--- config.mk ---
export PLATFORM = asap7
export DESIGN_NAME = reset_responder
export DESIGN_NICKNAME = d
export VERILOG_FILES = /design/src/rtl/reset_responder_pkg.sv /design/src/rtl/reset_responder_sync_bit.sv /design/src/rtl/reset_responder.sv
export SDC_FILE = /design/constraint.sdc
export NUM_CORES = 1
export LEC_CHECK = 0
export BUFFER_PORTS_ARGS = -buffer_cell BUFx2_ASAP7_75t_R
export CAP_MARGIN = 5
export CORE_MARGIN = 1
export CORE_UTILIZATION = 56
export CORNER = TC
export DETAILED_ROUTE_END_ITERATION = 7
export PLACE_DENSITY_LB_ADDON = 0.05
export SLEW_MARGIN = 0
export SYNTH_ARGS = -nofsm -noshare
export SYNTH_HDL_FRONTEND = slang
export SYNTH_SLANG_ARGS = --single-unit
--- constraint.sdc ---
# times in ps, capacitances in fF
create_clock -name CLK -period 293 [get_ports CLK]
set_input_delay 29.3 -clock CLK [delete_from_list [all_inputs] [get_ports CLK]]
set_output_delay 29.3 -clock CLK [all_outputs]
set_load 5 [all_outputs]
--- src/rtl/reset_responder_pkg.sv ---
// rtl/reset_responder_pkg.sv - shared state encoding and synchronizer limits
package reset_responder_pkg;

   // Responder states; encodings are fixed so every 2-bit value is a named state
   typedef enum logic [1:0] {
      ST_HOLD     = 2'd0,
      ST_WAIT_REL = 2'd1,
      ST_WAIT_RDY = 2'd2,
      ST_RUN      = 2'd3
   } state_e;

   // Fewer than two flops gives no metastability settling time
   localparam int MIN_SYNC_STAGES = 2;

endpackage

--- src/rtl/reset_responder_sync_bit.sv ---
// rtl/reset_responder_sync_bit.sv - N-stage single-bit synchronizer with async reset to 0
module sync_bit
   import reset_responder_pkg::*;
#(
   parameter int STAGES = 2
) (
   input  logic clk_i,
   input  logic rst_i,
   input  logic d_i,
   output logic q_o
);

   // Depth is never allowed below the safe minimum, whatever the caller asks for
   localparam int N = (STAGES < MIN_SYNC_STAGES) ? MIN_SYNC_STAGES : STAGES;

   logic [N-1:0] sync_q;

   // Shift the asynchronous level through the chain; reset clears every stage
   always_ff @(posedge clk_i or posedge rst_i) begin
      if (rst_i) begin
         sync_q <= '0;
      end else begin
         sync_q <= {sync_q[N-2:0], d_i};
      end
   end

   assign q_o = sync_q[N-1];

endmodule

--- src/rtl/reset_responder.sv ---
// rtl/reset_responder.sv - destination endpoint: sync request, hold local reset, toggle ack
module reset_responder
   import reset_responder_pkg::*;
#(
   parameter int HOLD_CYCLES = 16,
   parameter int CNT_W       = 8,
   parameter int SYNC_STAGES = 2
) (
   input  logic CLK,
   input  logic RST,
   input  logic REQ_IN,
   input  logic READY_IN,
   output logic OUT_RST,
   output logic OUT_RST_N,
   output logic BUSY,
   output logic ACK_TOGGLE
);

   localparam logic [CNT_W-1:0] HOLD_LAST = CNT_W'(HOLD_CYCLES - 1);

   logic             req_s;
   state_e           state_q, state_d;
   logic [CNT_W-1:0] cnt_q, cnt_d;
   logic             ack_q, ack_d;
   logic             out_rst_q;
   logic             busy_q;

   sync_bit #(
      .STAGES(SYNC_STAGES)
   ) u_req_sync (
      .clk_i(CLK),
      .rst_i(RST),
      .d_i  (REQ_IN),
      .q_o  (req_s)
   );

   // Next-state, hold counter and ack toggle; a request always beats READY_IN
   always_comb begin
      state_d = state_q;
      cnt_d   = cnt_q;
      ack_d   = ack_q;
      case (state_q)
         ST_HOLD: begin
            if (cnt_q == HOLD_LAST) begin
               state_d = ST_WAIT_REL;
               cnt_d   = '0;
            end else begin
               cnt_d = cnt_q + 1'b1;
            end
         end
         ST_WAIT_REL: begin
            if (!req_s) begin
               state_d = ST_WAIT_RDY;
            end
         end
         ST_WAIT_RDY: begin
            if (req_s) begin
               state_d = ST_HOLD;
               cnt_d   = '0;
            end else if (READY_IN) begin
               state_d = ST_RUN;
               ack_d   = ~ack_q;
            end
         end
         ST_RUN: begin
            if (req_s) begin
               state_d = ST_HOLD;
               cnt_d   = '0;
            end
         end
         default: begin
            state_d = ST_HOLD;
            cnt_d   = '0;
         end
      endcase
   end

   // State and outputs registered together; outputs decode the state being entered
   always_ff @(posedge CLK or posedge RST) begin
      if (RST) begin
         state_q   <= ST_HOLD;
         cnt_q     <= '0;
         ack_q     <= 1'b0;
         out_rst_q <= 1'b1;
         busy_q    <= 1'b1;
      end else begin
         state_q   <= state_d;
         cnt_q     <= cnt_d;
         ack_q     <= ack_d;
         out_rst_q <= (state_d == ST_HOLD) || (state_d == ST_WAIT_REL);
         busy_q    <= (state_d != ST_RUN);
      end
   end

   assign OUT_RST    = out_rst_q;
   assign OUT_RST_N  = ~out_rst_q;
   assign BUSY       = busy_q;
   assign ACK_TOGGLE = ack_q;

endmodule
# Word-level counts from Yosys, hierarchy flattened
# Index checks and enable logic that the tools add are counted.
[word_totals] ff_bits=15 input_bits=4 out_inout_bits=4 word_cells=33
[op_classes] n_addsub=1 n_eq_ne=7 muxes=9 bitwise_logic=3 reduce_logical=7
[ops] op="$mux W8" count=2
[ops] op="$pmux W8 S2" count=1
[ops] op="$mux W2" count=5
[ops] op="$add A8 B1 Y8 const B" count=1
[ops] op="$eq A8 B4 Y1 const B" count=1
[ops] op="$pmux W2 S4" count=1
[ops] op="$eq A2 B1 Y1 const B" count=2
[ops] op="$eq A2 B2 Y1 const B" count=2
[ops] op="$logic_not A2 Y1" count=2
[ops] op="$not A1 Y1" count=3
[ops] op="$reduce_and A3 Y1" count=1
[ops] op="$ne A2 B1 Y1 const B" count=1
[ops] op="$ne A2 B2 Y1 const B" count=1
[ops] op="$reduce_and A2 Y1" count=1
[ops] op="$reduce_bool A2 Y1" count=1
[ops] op="$reduce_or A2 Y1" count=1
[ops] op="$logic_or A1 B1 Y1" count=1

# Depth between registers and ports, before layout
# Gate-level depths: netlist of the first run.
[depth] depth_word=5 mapped_depth=4 mapped_depth_nobuf=3

# Cells and area by module
# A second synthesis of the first run with hierarchy kept.
[hier_totals] cells_unflattened=77 area_unflattened_um2=10.950
[by_module_without_submodules] mod="reset_responder" instances=1 cells_each=71 area_per_inst_um2=9.929 seq_area_each_um2=4.928
[by_module_without_submodules] mod="sync_bit" instances=1 cells_each=6 area_per_inst_um2=1.021 seq_area_each_um2=0.758

# Worst setup path after synthesis of the first run
# Ideal clock, no wire load.
[synth_timing] path_kind="register to register" startpoint="register cnt_q[1]" endpoint="register cnt_q[4]" setup_ps=28.1 arrival_ps=182.9 t_required_ps=264.9 path_slack_ps=82.0 stages_incl_launch_ff=4 path_buffers=0 synth_period_minus_slack_ps=211.0 path_cell_list="DFFASRHQNx1 OR4x1 OR4x1 OAI21x1"
[synth_via] elab_chain_cells=3 elab_cells_between_ends=4 classes_between="add/sub: 1; eq/ne: 1; mux: 2"
[synth_lines] item="start, declared" line="reset_responder.sv:23" text="logic [CNT_W-1:0] cnt_q, cnt_d;"
[synth_lines] item="start signal, assigned" line="reset_responder.sv:88" text="cnt_q <= cnt_d;"
[synth_lines] item="$add A8 B1 Y8 / $eq A8 B4 Y1 (equally long branches)" line="reset_responder.sv:48, reset_responder.sv:44"
[synth_lines] item="$mux W8 *" line="reset_responder.sv:44" text="if (cnt_q == HOLD_LAST) begin"
[synth_lines] item="$pmux W8 S2 *" line="reset_responder.sv:42" text="case (state_q)"
# Every way passes the cells marked *; elsewhere a longest branch is shown, timed or not.
# A chain may end at the register's enable or synchronous reset.

# Final worst setup path of the first run
[layout_timing] startpoint="register state_q[0]" endpoint="register cnt_q[2]"
[layout_via] elab_chain_cells=4 elab_cells_between_ends=8 classes_between="eq/ne: 3; mux: 1; reduce/logical: 4"
[layout_lines] item="start, declared" line="reset_responder.sv:22" text="state_e state_q, state_d;"
[layout_lines] item="start signal, assigned" line="reset_responder.sv:87" text="state_q <= state_d;"
[layout_lines] item="$eq A2 B2 Y1" line="reset_responder.sv:42"
[layout_lines] item="$reduce_or A2 Y1 (no source line)"
[layout_lines] item="$ne A2 B1 Y1 (no source line) / $reduce_bool A2 Y1 (equally long branches)"
[layout_lines] item="$reduce_and A2 Y1 (no source line)"
# Several ways; a longest one is shown, not always the timed one.

==> summary.md, run 1 <==
| Metric | Value |
|---|---|
| Area leader, netlist | DFFASRHQNx1 |
| R2r worst-path depth | 3 |
| R2r setup slk | around 74 ps |
| Vias in the first global route | ~700 |
| Root Buffer | BUFx2 |
| WS Path Type | register to register |
| Setup TNS Final | 0 ps |
| CTS Sinks | 15 |
| Total Nets Final | 108 |
| # diodes | 0 |
| Largest net degree at the start of global routing | 12 |
| Share of cells above drive strength 1 | 27.2% |
| Most common cell after layout, fill and taps aside | INVx1 |
| PortBufs | 7 |
| Core Area | between 15 and 20 um2 |
| Final Routed Wirelength | around 160 um |
| Synth unique cells | 24 |
| Status | finished, final reports clean |
| Remaining global-route overflow | 0 |
| Area of the multi-input gates | 4.32 um2 |
| Worst path arrival time | approximately 240 ps |
| Slowest CP cell | DFFASRHQNx1 |
| Clock transition at path regs | between 20 and 30 ps |
| Tmin final | about 220 ps |
| Reg-to-reg endpoint | cnt_q[2]$_DFFE_PP0P_ |
| Vias per cell | around 5.4 |
| Max-slew headroom | between 70% and 80% |
| Final core utilization | a little under three quarters |
| CTS Buffer Depth | 2 |
| DRC errors left | 0 |
| CTS Buf Count | 3 |
| Pleak | 8.59 nW |
| Mapped Cells | 76 |
| Setup crit start kind | register |
| Iter 0 DRT Violations | 3 |
| Syn Area/Cell | approximately 0.14 um2 |
| Die H | roughly 6.4 um |
| Synth-to-Final Area Change | 24.0% |
| Slew @ Worst Pin | between 80 and 90 ps |
| First drt pass iteration count | 2 |
| DR WL/cell | 1.20 um |
| FF+latch count, synth | 15 |
| Vias | 729 |
| I/O Pins | 8 |
| Final Max Slew Viols | 0 |
| Share of the synthesized area in the top cell type | 51.9% |
| Fraction of the cycle the final worst path needs | between 70 and 80% |
| Worst path max stage delay | approximately 80 ps |
| Critical Path End Type | register |
| Worst skew pair latency | roughly 43 ps |
| Initial Utilization | approximately 58% |
| Synthesized area | between 10 and 15 um2 |
| Hold Path Class | input pin to asynchronous set/reset pin |
| Fin. Hold Viols | 0 |
| Synth top area cells | DFFASRHQNx1 (52%), INVx1 (6.8%), AO21x1 (4.0%) |
| Detailed placer's ending HPWL | between 100 and 150 um |
| Slack of the critical path | 74.2 ps |
| H-tree levels | 1 |
| Power per Cell Area | roughly 16000 nW/um2 |
| Setup bufs post-CTS | 0 |
| Yosys warnings | 1 |
| Final setup fails | 0 |
| Placer Congestion | 0.510 |
| Place WS | roughly 75 ps |
| Sequence of cells on the critical path | NAND2x1, OR4x1, AND3x1 |
| Area of the die | just over 40 um2 |
| Register area | approximately 5.7 um2 |
| CTS tree | done |
| First-pass GRT wire length | between 200 and 300 um |
| RSZ-0062 raised after global routing | false |
| Peak supply drop | 4.28 mV |
| # Max-Cap Violations | 0 |
| RR Startpoint | state_q[0]$_DFF_PP0_ |
| Die W | between 6 and 7 um |
| FMAX | between 4000 and 5000 MHz |
| Most frequent cells in the layout | INVx1 (17), DFFASRHQNx1 (15), TIEHIx1 (15) |
| Placed Area | 12.9 um2 |
| Post-route antenna net violation count | 0 |
| Final setup skew | about 3.3 ps |
| Crit path max fanout | 11 |
| Worst EP required | 319 ps |
| Seq/Total Area, Yosys | between 50 and 60% |
| Final-layout fill cell count | 103 |
| Row count | 16 |
| Fin area | roughly 14 um2 |
| Gr usage total | 5.29% |
[synthesized netlist by cell type]
master / n
AND2x2: 3
AND3x1: 4
AND4x1: 2
AND4x2: 1
AND5x1: 1
AO21x1: 5
AO21x2: 1
AOI211x1: 1
BUFx2: 1
BUFx3: 1
DFFASRHQNx1: 15
INVx1: 17
NAND2x1: 2
NOR2x1: 2
NOR3x1: 1
OA211x2: 3
OA31x2: 1
OAI21x1: 3
OR2x2: 3
OR3x1: 2
OR4x1: 4
OR5x1: 1
TIEHIx1: 1
XNOR2x2: 1
[metal layers]
metal / routed length, um / vias up / GRT usage, %
M1: - / 292 / -
M4: 17 / 6 / 2.02
M7: 0 / - / 0
M5: 2 / 0 / 1.55
M6: 0 / 0 / 0
M3: 82 / 52 / 11.2
M2: 60 / 379 / 11.0
[where the power goes]
| part | internal, W | leakage, nW | total [W] | switching, W |
|---|---|---|---|---|
| combinational | 0.0000362 | 5.59 | 0.0000810 | 0.0000449 |
| sequential | 0.0000685 | 2.49 | 0.0000859 | 0.0000174 |
| clock | 0.0000248 | 0.512 | 0.0000439 | 0.0000191 |
[cell type report]
type	count	area share, %
Tie cell	15	4.83
Clock buffer	4	3.11
Sequential cell	15	41.9
Inverter	17	5.48
Timing Repair Buffer	11	6.02
Multi-Input combinational cell	41	31.8
Tap cell	32	6.87
[critical path: cells and delay by family, from the launching register on]
kind / cells / cell delay, ps
and+or+nand+nor: 3 / 120
DFF: 1 / 81
[state kept, by name, indices dropped and copies added (netlist names)]
name and cells:
BUSY 1, cnt_q 8, OUT_RST 1, u_req_sync.sync_q 2, state_q 2, ACK_TOGGLE 1
[how the worst max path moves through the flow]
stage	startpoint	to	cells after the start
after detailed placement	cnt_q[1]$_DFFE_PP0P_	cnt_q[7]$_DFFE_PP0P_	3
after global routing	state_q[0]$_DFF_PP0_	cnt_q[2]$_DFFE_PP0P_	3
after global placement	cnt_q[0]$_DFFE_PP0P_	cnt_q[4]$_DFFE_PP0P_	3
after floorplan	cnt_q[1]$_DFFE_PP0P_	cnt_q[4]$_DFFE_PP0P_	3
after CTS	cnt_q[0]$_DFFE_PP0P_	cnt_q[7]$_DFFE_PP0P_	3
final	state_q[0]$_DFF_PP0_	cnt_q[2]$_DFFE_PP0P_	3
[cell families after synthesis]
logic type | Yosys count | synth area share [%]
other cells | 1 | 0.399
buf+inv | 19 | 8.26
simple gates | 26 | 23.0
xor+xnor | 1 | 1.46
flops | 15 | 51.9
compound gates | 14 | 14.9
[repair_timing]
item / 4_1_cts / 5_1_grt
endpoints found under the setup margin: 0 / 0
hold endpoints to repair: 7 / 0
resized for setup: 0 / 0
hold buffers: 3 / 0
[stage by stage]
| stage | hold slack (ps) | instances | total power (W) |
|---|---|---|---|
| floorplan | 18.9 | 90 | 0.000156 |
| global placement | 34.8 | 128 | 0.000166 |
| detailed placement | 34.8 | 128 | 0.000166 |
| CTS | 12.9 | 135 | 0.000210 |
| global route | 13.5 | 135 | 0.000218 |
| finish | 12.6 | 135 | 0.000211 |
Power figures use the tool's default switching activity.
==> run 2, diff against run 1 <==
==> constraint.sdc (replaced) <==
# times in ps, capacitances in fF
create_clock -name CLK -period 227 [get_ports CLK]
set_input_delay 22.7 -clock CLK [delete_from_list [all_inputs] [get_ports CLK]]
set_output_delay 22.7 -clock CLK [all_outputs]
set_load 5 [all_outputs]
==> run 2 against run 1 <==
Effect of this change:
- clock power is 32% higher
- via count is 5.3% higher
- highest routed layer unchanged
- sequential power is 19% higher
- critical path depth stayed put
- total power is 36% higher
- wire length is 5.6% higher
- largest cell class unchanged
- critical path type unchanged
- count of clock-buffer cells in the layout stayed put
==> summary.md, run 2 (synthesized netlist as in run 1, its figures left out) <==
| Metric | Value |
|---|---|
| Status | finished, final reports clean (unchanged) |
| Total Nets Final | 110 (was 108) |
| Worst skew pair latency | 44 ps (was 43 ps) |
| Initial Utilization | 57.9% (unchanged) |
| Max reg flops | 8 (unchanged) |
| H-tree levels | 1 (unchanged) |
| Most flop-heavy register | cnt_q (unchanged) |
| Combinational power share | 44.2% (was 38.4%) |
| Crit path max fanout | 5 (was 11) |
| Internal power | 0.000177 W (was 0.000129 W) |
| Peak supply drop | 7.79 mV (was 4.28 mV) |
| CTS Sinks | 15 (unchanged) |
| Hold Path Class | input pin to asynchronous set/reset pin (unchanged) |
| Reg-to-reg endpoint | cnt_q[7]$_DFFE_PP0P_ (was cnt_q[2]$_DFFE_PP0P_) |
| I/O Pins | 8 (unchanged) |
| Die H | 6.42 um (unchanged) |
| Synth-to-Final Area Change | 25.7% (was 24.0%) |
| Clock power share | 20.3% (was 20.8%) |
| Sequential power share | 35.5% (was 40.8%) |
| WL M3 | 86 um (was 82 um) |
| # diodes | 0 (unchanged) |
| WL M4 | 13 um (was 17 um) |
| Core Area | 18.9 um2 (unchanged) |
| FMAX | 4780 MHz (was 4570 MHz) |
| Setup crit start kind | register (unchanged) |
| Max Used Layer | M5 (unchanged) |
| CTS Buf Count | 3 (unchanged) |
| Most frequent cells in the layout | INVx1 (17), DFFASRHQNx1 (15), TIEHIx1 (15) (unchanged) |
| # Max-Cap Violations | 0 (unchanged) |
| RR Startpoint | cnt_q[3]$_DFFE_PP0P_ (was state_q[0]$_DFF_PP0_) |
| Remaining global-route overflow | 0 (unchanged) |
| Final Max Slew Viols | 0 (unchanged) |
| Placer Congestion | 0.484 (was 0.510) |
| Final setup fails | 0 (unchanged) |
| Placed insts | 131 (was 128) |
| Final cell count without fillers | 137 (was 135) |
| Critical Path End Type | register (unchanged) |
| Power per Cell Area | 20800 nW/um2 (was 15500 nW/um2) |
| Sw frac | 38.1% (was 38.6%) |
| Worst path arrival time | 235 ps (was 245 ps) |
| DRC errors left | 0 (unchanged) |
| Largest net degree at the start of global routing | 16 (was 12) |
| Detailed placer's ending HPWL | 127 um (was 123 um) |
| Vias in the first global route | 717 (was 701) |
| CTS tree | done (unchanged) |
| Final core utilization | 72.8% (was 71.8%) |
| DR WL/cell | 1.25 um (was 1.20 um) |
| Row count | 16 (unchanged) |
| Die W | 6.42 um (unchanged) |
| Fraction of the cycle the final worst path needs | 92.1% (was 74.7%) |
| PortBufs | 7 (unchanged) |
| Register area | 5.69 um2 (unchanged) |
| Pleak | 8.90 nW (was 8.59 nW) |
| Largest regs | cnt_q: 8 flops, state_q: 2 flops, u_req_sync.sync_q: 2 flops (unchanged) |
| WS Path Type | register to register (unchanged) |
| Final Routed Wirelength | 171 um (was 162 um) |
| CTS Buffer Depth | 2 (unchanged) |
| Worst EP required | 253 ps (was 319 ps) |
| Slew @ Worst Pin | 130 ps (was 89.4 ps) |
| R2r worst-path depth | 3 (unchanged) |
| Final-layout fill cell count | 120 (was 103) |
| Root Buffer | BUFx2 (unchanged) |
| Setup bufs post-CTS | 0 (unchanged) |
| Net Sw Power | 0.000109 W (was 0.0000814 W) |
| Max-slew headroom | 59.3% (was 72.1%) |
| Vias | 768 (was 729) |
| Most common cell after layout, fill and taps aside | INVx1 (unchanged) |
| First drt pass iteration count | 2 (unchanged) |
| R2r setup slk | 18 ps (was 74 ps) |
| Post-route antenna net violation count | 0 (unchanged) |
| Tmin final | 209 ps (was 219 ps) |
| Final setup skew | 3.80 ps (was 3.29 ps) |
| RSZ-0062 raised after global routing | false (unchanged) |
| Area of the die | 41.2 um2 (unchanged) |
| Area of the multi-input gates | 4.32 um2 (unchanged) |
| Share of cells above drive strength 1 | 28.6% (was 27.2%) |
| Iter 0 DRT Violations | 3 (unchanged) |
| Vias per cell | 5.61 (was 5.40) |
| M2 WL | 67 um (was 60 um) |
| Post-CTS resize count | 0 (unchanged) |
| Clock transition at path regs | 29 ps (was 27 ps) |
| Gr usage total | 5.62% (was 5.29%) |
| First-pass GRT wire length | 300 um (was 283 um) |
| Setup TNS Final | 0 ps (unchanged) |
| Fin. Hold Viols | 0 (unchanged) |
## run 2: cell types whose count changed in the layout (fill, tap and decap cells not counted)
cell   change
BUFx2      -1
BUFx3      +3
## run 2: stage by stage
stage | instance area (um2) | worst slack [ps] | hold WS [ps] | total power, W
6_report | 13.8 | 17.9 | 3.74 | 0.000286
5_1_grt | 13.8 | 15.1 | 4.87 | 0.000294
4_1_cts | 13.8 | 18.4 | 4.14 | 0.000285
3_5_place_dp | 13.2 | 17.3 | 28.2 | 0.000228
3_3_place_gp | 13.2 | 21.5 | 28.2 | 0.000227
2_1_floorplan | 11.6 | 16.0 | 12.3 | 0.000201
## run 2: cell type report
| class | instances | area share (%) |
|---|---|---|
| clock buffers | 4 | 3.07 |
| inverters | 17 | 5.40 |
| multi-input cells | 41 | 31.4 |
| flip-flops and latches | 15 | 41.3 |
| well taps | 32 | 6.78 |
| tie cells | 15 | 4.77 |
| repair buffers | 13 | 7.31 |
## run 2: worst max path at each step
stage | startpoint | end | slack (ps) | cells past startpoint
after floorplan | cnt_q[1]$_DFFE_PP0P_ | cnt_q[4]$_DFFE_PP0P_ | 16 | 3
after global placement | cnt_q[3]$_DFFE_PP0P_ | cnt_q[7]$_DFFE_PP0P_ | 22 | 3
after detailed placement | cnt_q[3]$_DFFE_PP0P_ | cnt_q[7]$_DFFE_PP0P_ | 17 | 3
after CTS | cnt_q[4]$_DFFE_PP0P_ | state_q[0]$_DFF_PP0_ | 18 | 3
after global routing | state_q[0]$_DFF_PP0_ | cnt_q[2]$_DFFE_PP0P_ | 15 | 3
final | cnt_q[3]$_DFFE_PP0P_ | cnt_q[7]$_DFFE_PP0P_ | 18 | 3
## run 2: layer usage
metal  vias up  global-route usage [%]
M3          36                    11.0
M1         296                       -
M2         428                    12.0
M7           -                       0
M6           0                       0
M4           8                    2.42
M5           0                    2.17
## run 2: power by group through the flow
stage                clock, W  combinational [W]  sequential, W
floorplan                   0          0.0000884       0.000113
global placement            0           0.000124       0.000103
detailed placement          0           0.000125       0.000103
CTS                 0.0000576           0.000126       0.000102
global route        0.0000600           0.000132       0.000103
finish              0.0000579           0.000126       0.000102
## run 2: worst max-delay path: stages (launching register included)
cell	delay [ps]
DFFASRHQNx1	73
OR4x1	61
OR4x1	47
OAI21x1	10
## run 2: repair_timing
| item | CTS | global route |
|---|---|---|
| hold endpoints to repair | 1 | 0 |
| setup endpoints to repair | 0 | 0 |
| hold buffers | 2 | 0 |
==> run 3, diff against run 2 <==
--- a/config.mk
+++ b/config.mk
@@ -8,11 +8,11 @@
 export BUFFER_PORTS_ARGS = -buffer_cell BUFx2_ASAP7_75t_R
 export CAP_MARGIN = 5
 export CORE_MARGIN = 1
-export CORE_UTILIZATION = 56
+export CORE_UTILIZATION = 40
 export CORNER = TC
 export DETAILED_ROUTE_END_ITERATION = 7
 export PLACE_DENSITY_LB_ADDON = 0.05
-export SLEW_MARGIN = 0
+export SLEW_MARGIN = 20
 export SYNTH_ARGS = -nofsm -noshare
 export SYNTH_HDL_FRONTEND = slang
 export SYNTH_SLANG_ARGS = --single-unit
==> run 3 against run 2 <==
Effect of this change:
- critical path depth is the same
- total power fell by 5.7%
- clock power down 27%
- die area up 27%
- cell area rose by 0.32%
- register-to-register slack got worse by 2 ps
- largest cell class unchanged
- core utilization decreased by 21 points
- final cell count grew 4.4%
- clock skew shrank 0.082 ps
- first-iteration DRC count decreased by 33%
- fmax decreased by 1.1%
- wire length is 0.58% higher
==> summary.md, run 3 (synthesized netlist as in run 1, its figures left out) <==
| Metric | Value |
|---|---|
| Detailed placer's ending HPWL | 128 um (was 127 um) |
| Initial Utilization | 41.2% (was 57.9%) |
| Max reg flops | 8 (unchanged) |
| Hold Path Class | input pin to asynchronous set/reset pin (unchanged) |
| CTS Buf Count | 3 (unchanged) |
| Power per Cell Area | 19500 nW/um2 (was 20800 nW/um2) |
| Fraction of the cycle the final worst path needs | 93.2% (was 92.1%) |
| Final Routed Wirelength | 172 um (was 171 um) |
| Setup crit start kind | register (unchanged) |
| Remaining global-route overflow | 0 (unchanged) |
| I/O Pins | 8 (unchanged) |
| Power Total | 0.000270 W (was 0.000286 W) |
| PortBufs | 7 (unchanged) |
| Slew @ Worst Pin | 127 ps (was 130 ps) |
| Most frequent cells in the layout | INVx1 (17), DFFASRHQNx1 (15), TIEHIx1 (15) (unchanged) |
| Placer Congestion | 0.485 (was 0.484) |
| Most flop-heavy register | cnt_q (unchanged) |
| Root Buffer | BUFx2 (unchanged) |
| Setup bufs post-CTS | 0 (unchanged) |
| Placed Area | 13.4 um2 (was 13.2 um2) |
| Share of cells above drive strength 1 | 28.6% (unchanged) |
| Synth-to-Final Area Change | 26.1% (was 25.7%) |
| WS Path Type | register to register (unchanged) |
| Row count | 19 (was 16) |
| # Max-Cap Violations | 0 (unchanged) |
| Critical Path End Type | register (unchanged) |
| Most common cell after layout, fill and taps aside | INVx1 (unchanged) |
| Max-slew headroom | 60.2% (was 59.3%) |
| Largest regs | cnt_q: 8 flops, state_q: 2 flops, u_req_sync.sync_q: 2 flops (unchanged) |
| Fin. Hold Viols | 0 (unchanged) |
| Vias per cell | 5.15 (was 5.61) |
| Tmin final | 211 ps (was 209 ps) |
| Final setup skew | 3.72 ps (was 3.80 ps) |
| Iter 0 DRT Violations | 2 (was 3) |
| H-tree levels | 1 (unchanged) |
| CTS Sinks | 15 (unchanged) |
| Die H | 7.23 um (was 6.42 um) |
| CTS tree | done (unchanged) |
| WL M3 | 91 um (was 86 um) |
| Gr usage total | 4.61% (was 5.62%) |
| WL M4 | 11 um (was 13 um) |
| Worst EP required | 252 ps (was 253 ps) |
| First-pass GRT wire length | 304 um (was 300 um) |
| Final Max Slew Viols | 0 (unchanged) |
| CTS Hold Buffers Added | 2 (unchanged) |
| Final setup fails | 0 (unchanged) |
| DRC errors left | 0 (unchanged) |
| RSZ-0062 raised after global routing | false (unchanged) |
| # diodes | 0 (unchanged) |
| M2 WL | 68 um (was 67 um) |
| FMAX | 4730 MHz (was 4780 MHz) |
| Vias in the first global route | 750 (was 717) |
| Largest net degree at the start of global routing | 16 (unchanged) |
| Vias | 736 (was 768) |
| Pleak | 8.66 nW (was 8.90 nW) |
| CTS Buffer Depth | 2 (unchanged) |
| Worst skew pair latency | 43 ps (was 44 ps) |
| Crit path max fanout | 6 (was 5) |
| DR WL/cell | 1.20 um (was 1.25 um) |
| First drt pass iteration count | 2 (unchanged) |
| Worst path arrival time | 237 ps (was 235 ps) |
| Worst setup path start | cnt_q[4]$_DFFE_PP0P_ (was cnt_q[3]$_DFFE_PP0P_) |
| Total Nets Final | 110 (unchanged) |
| Core Area | 26.6 um2 (was 18.9 um2) |
| RR Startpoint | cnt_q[4]$_DFFE_PP0P_ (was cnt_q[3]$_DFFE_PP0P_) |
| Hold Slack | 4.40 ps (was 3.74 ps) |
| Die W | 7.23 um (was 6.42 um) |
| Clock transition at path regs | 27 ps (was 29 ps) |
| Post-route antenna net violation count | 0 (unchanged) |
| Post-CTS resize count | 0 (unchanged) |
| Status | finished, final reports clean (unchanged) |
| Peak supply drop | 8.79 mV (was 7.79 mV) |
| Area of the die | 52.3 um2 (was 41.2 um2) |
| Fin area | 13.8 um2 (about the same) |
| Setup TNS Final | 0 ps (unchanged) |
[run 3: cell count changes in the layout (fill, tap and decap cells not counted)]
cell / previous run / this run
BUFx2: 12 / 13
BUFx10: 1 / 0
[run 3: worst max-delay path: stages, from the launching register on]
cell and delay [ps]:
DFFASRHQNx1 80, AND4x2 44, AND5x1 42, OA211x2 27
[run 3: per-layer routing]
layer	up-vias	global-route usage, %	share of wire, %
M2	400	9.51	40
M4	4	1.71	6.4
M5	0	1.50	0.58
M3	36	9.81	53
M1	296	-	-
M7	-	0	0
M6	0	0	0
[run 3: power breakdown]
part,switching (W),internal (W)
Combinational,0.0000698,0.0000567
Sequential,0.0000129,0.0000884
Clock,0.0000241,0.0000179
Total,0.000107,0.000163
[run 3: path summary, 6_finish.rpt]
kind | end | slack [ps] | cells after the start
max | state_q[0]$_DFF_PP0_ | 16 | 3
min | cnt_q[2]$_DFFE_PP0P_ | 4 | 2
max reg2reg | state_q[0]$_DFF_PP0_ | 16 | 3
min reg2reg | u_req_sync.sync_q[1]$_DFF_PP0_ | 46 | 1
max in group asynchronous | BUSY$_DFF_PP1_ | 161 | 2
min in group CLK | BUSY$_DFF_PP1_ | 10 | 3
[run 3: per-stage QoR]
stage	worst slack, ps	std cells	util, %
after floorplan	16.0	90	-
after detailed placement	18.7	137	50.3
final	15.5	143	51.9
after global routing	11.2	143	51.9
after global placement	21.0	137	50.3
after CTS	15.5	143	51.9
[run 3: cell type report]
class | instances | area (um2)
Multi-Input combinational cell | 41 | 4.32
Inverter | 17 | 0.744
Tie cell | 15 | 0.656
Sequential cell | 15 | 5.69
Fill cell | 148 | 12.8
Timing Repair Buffer | 13 | 1.01
Tap cell | 38 | 1.11
Clock buffer | 4 | 0.292
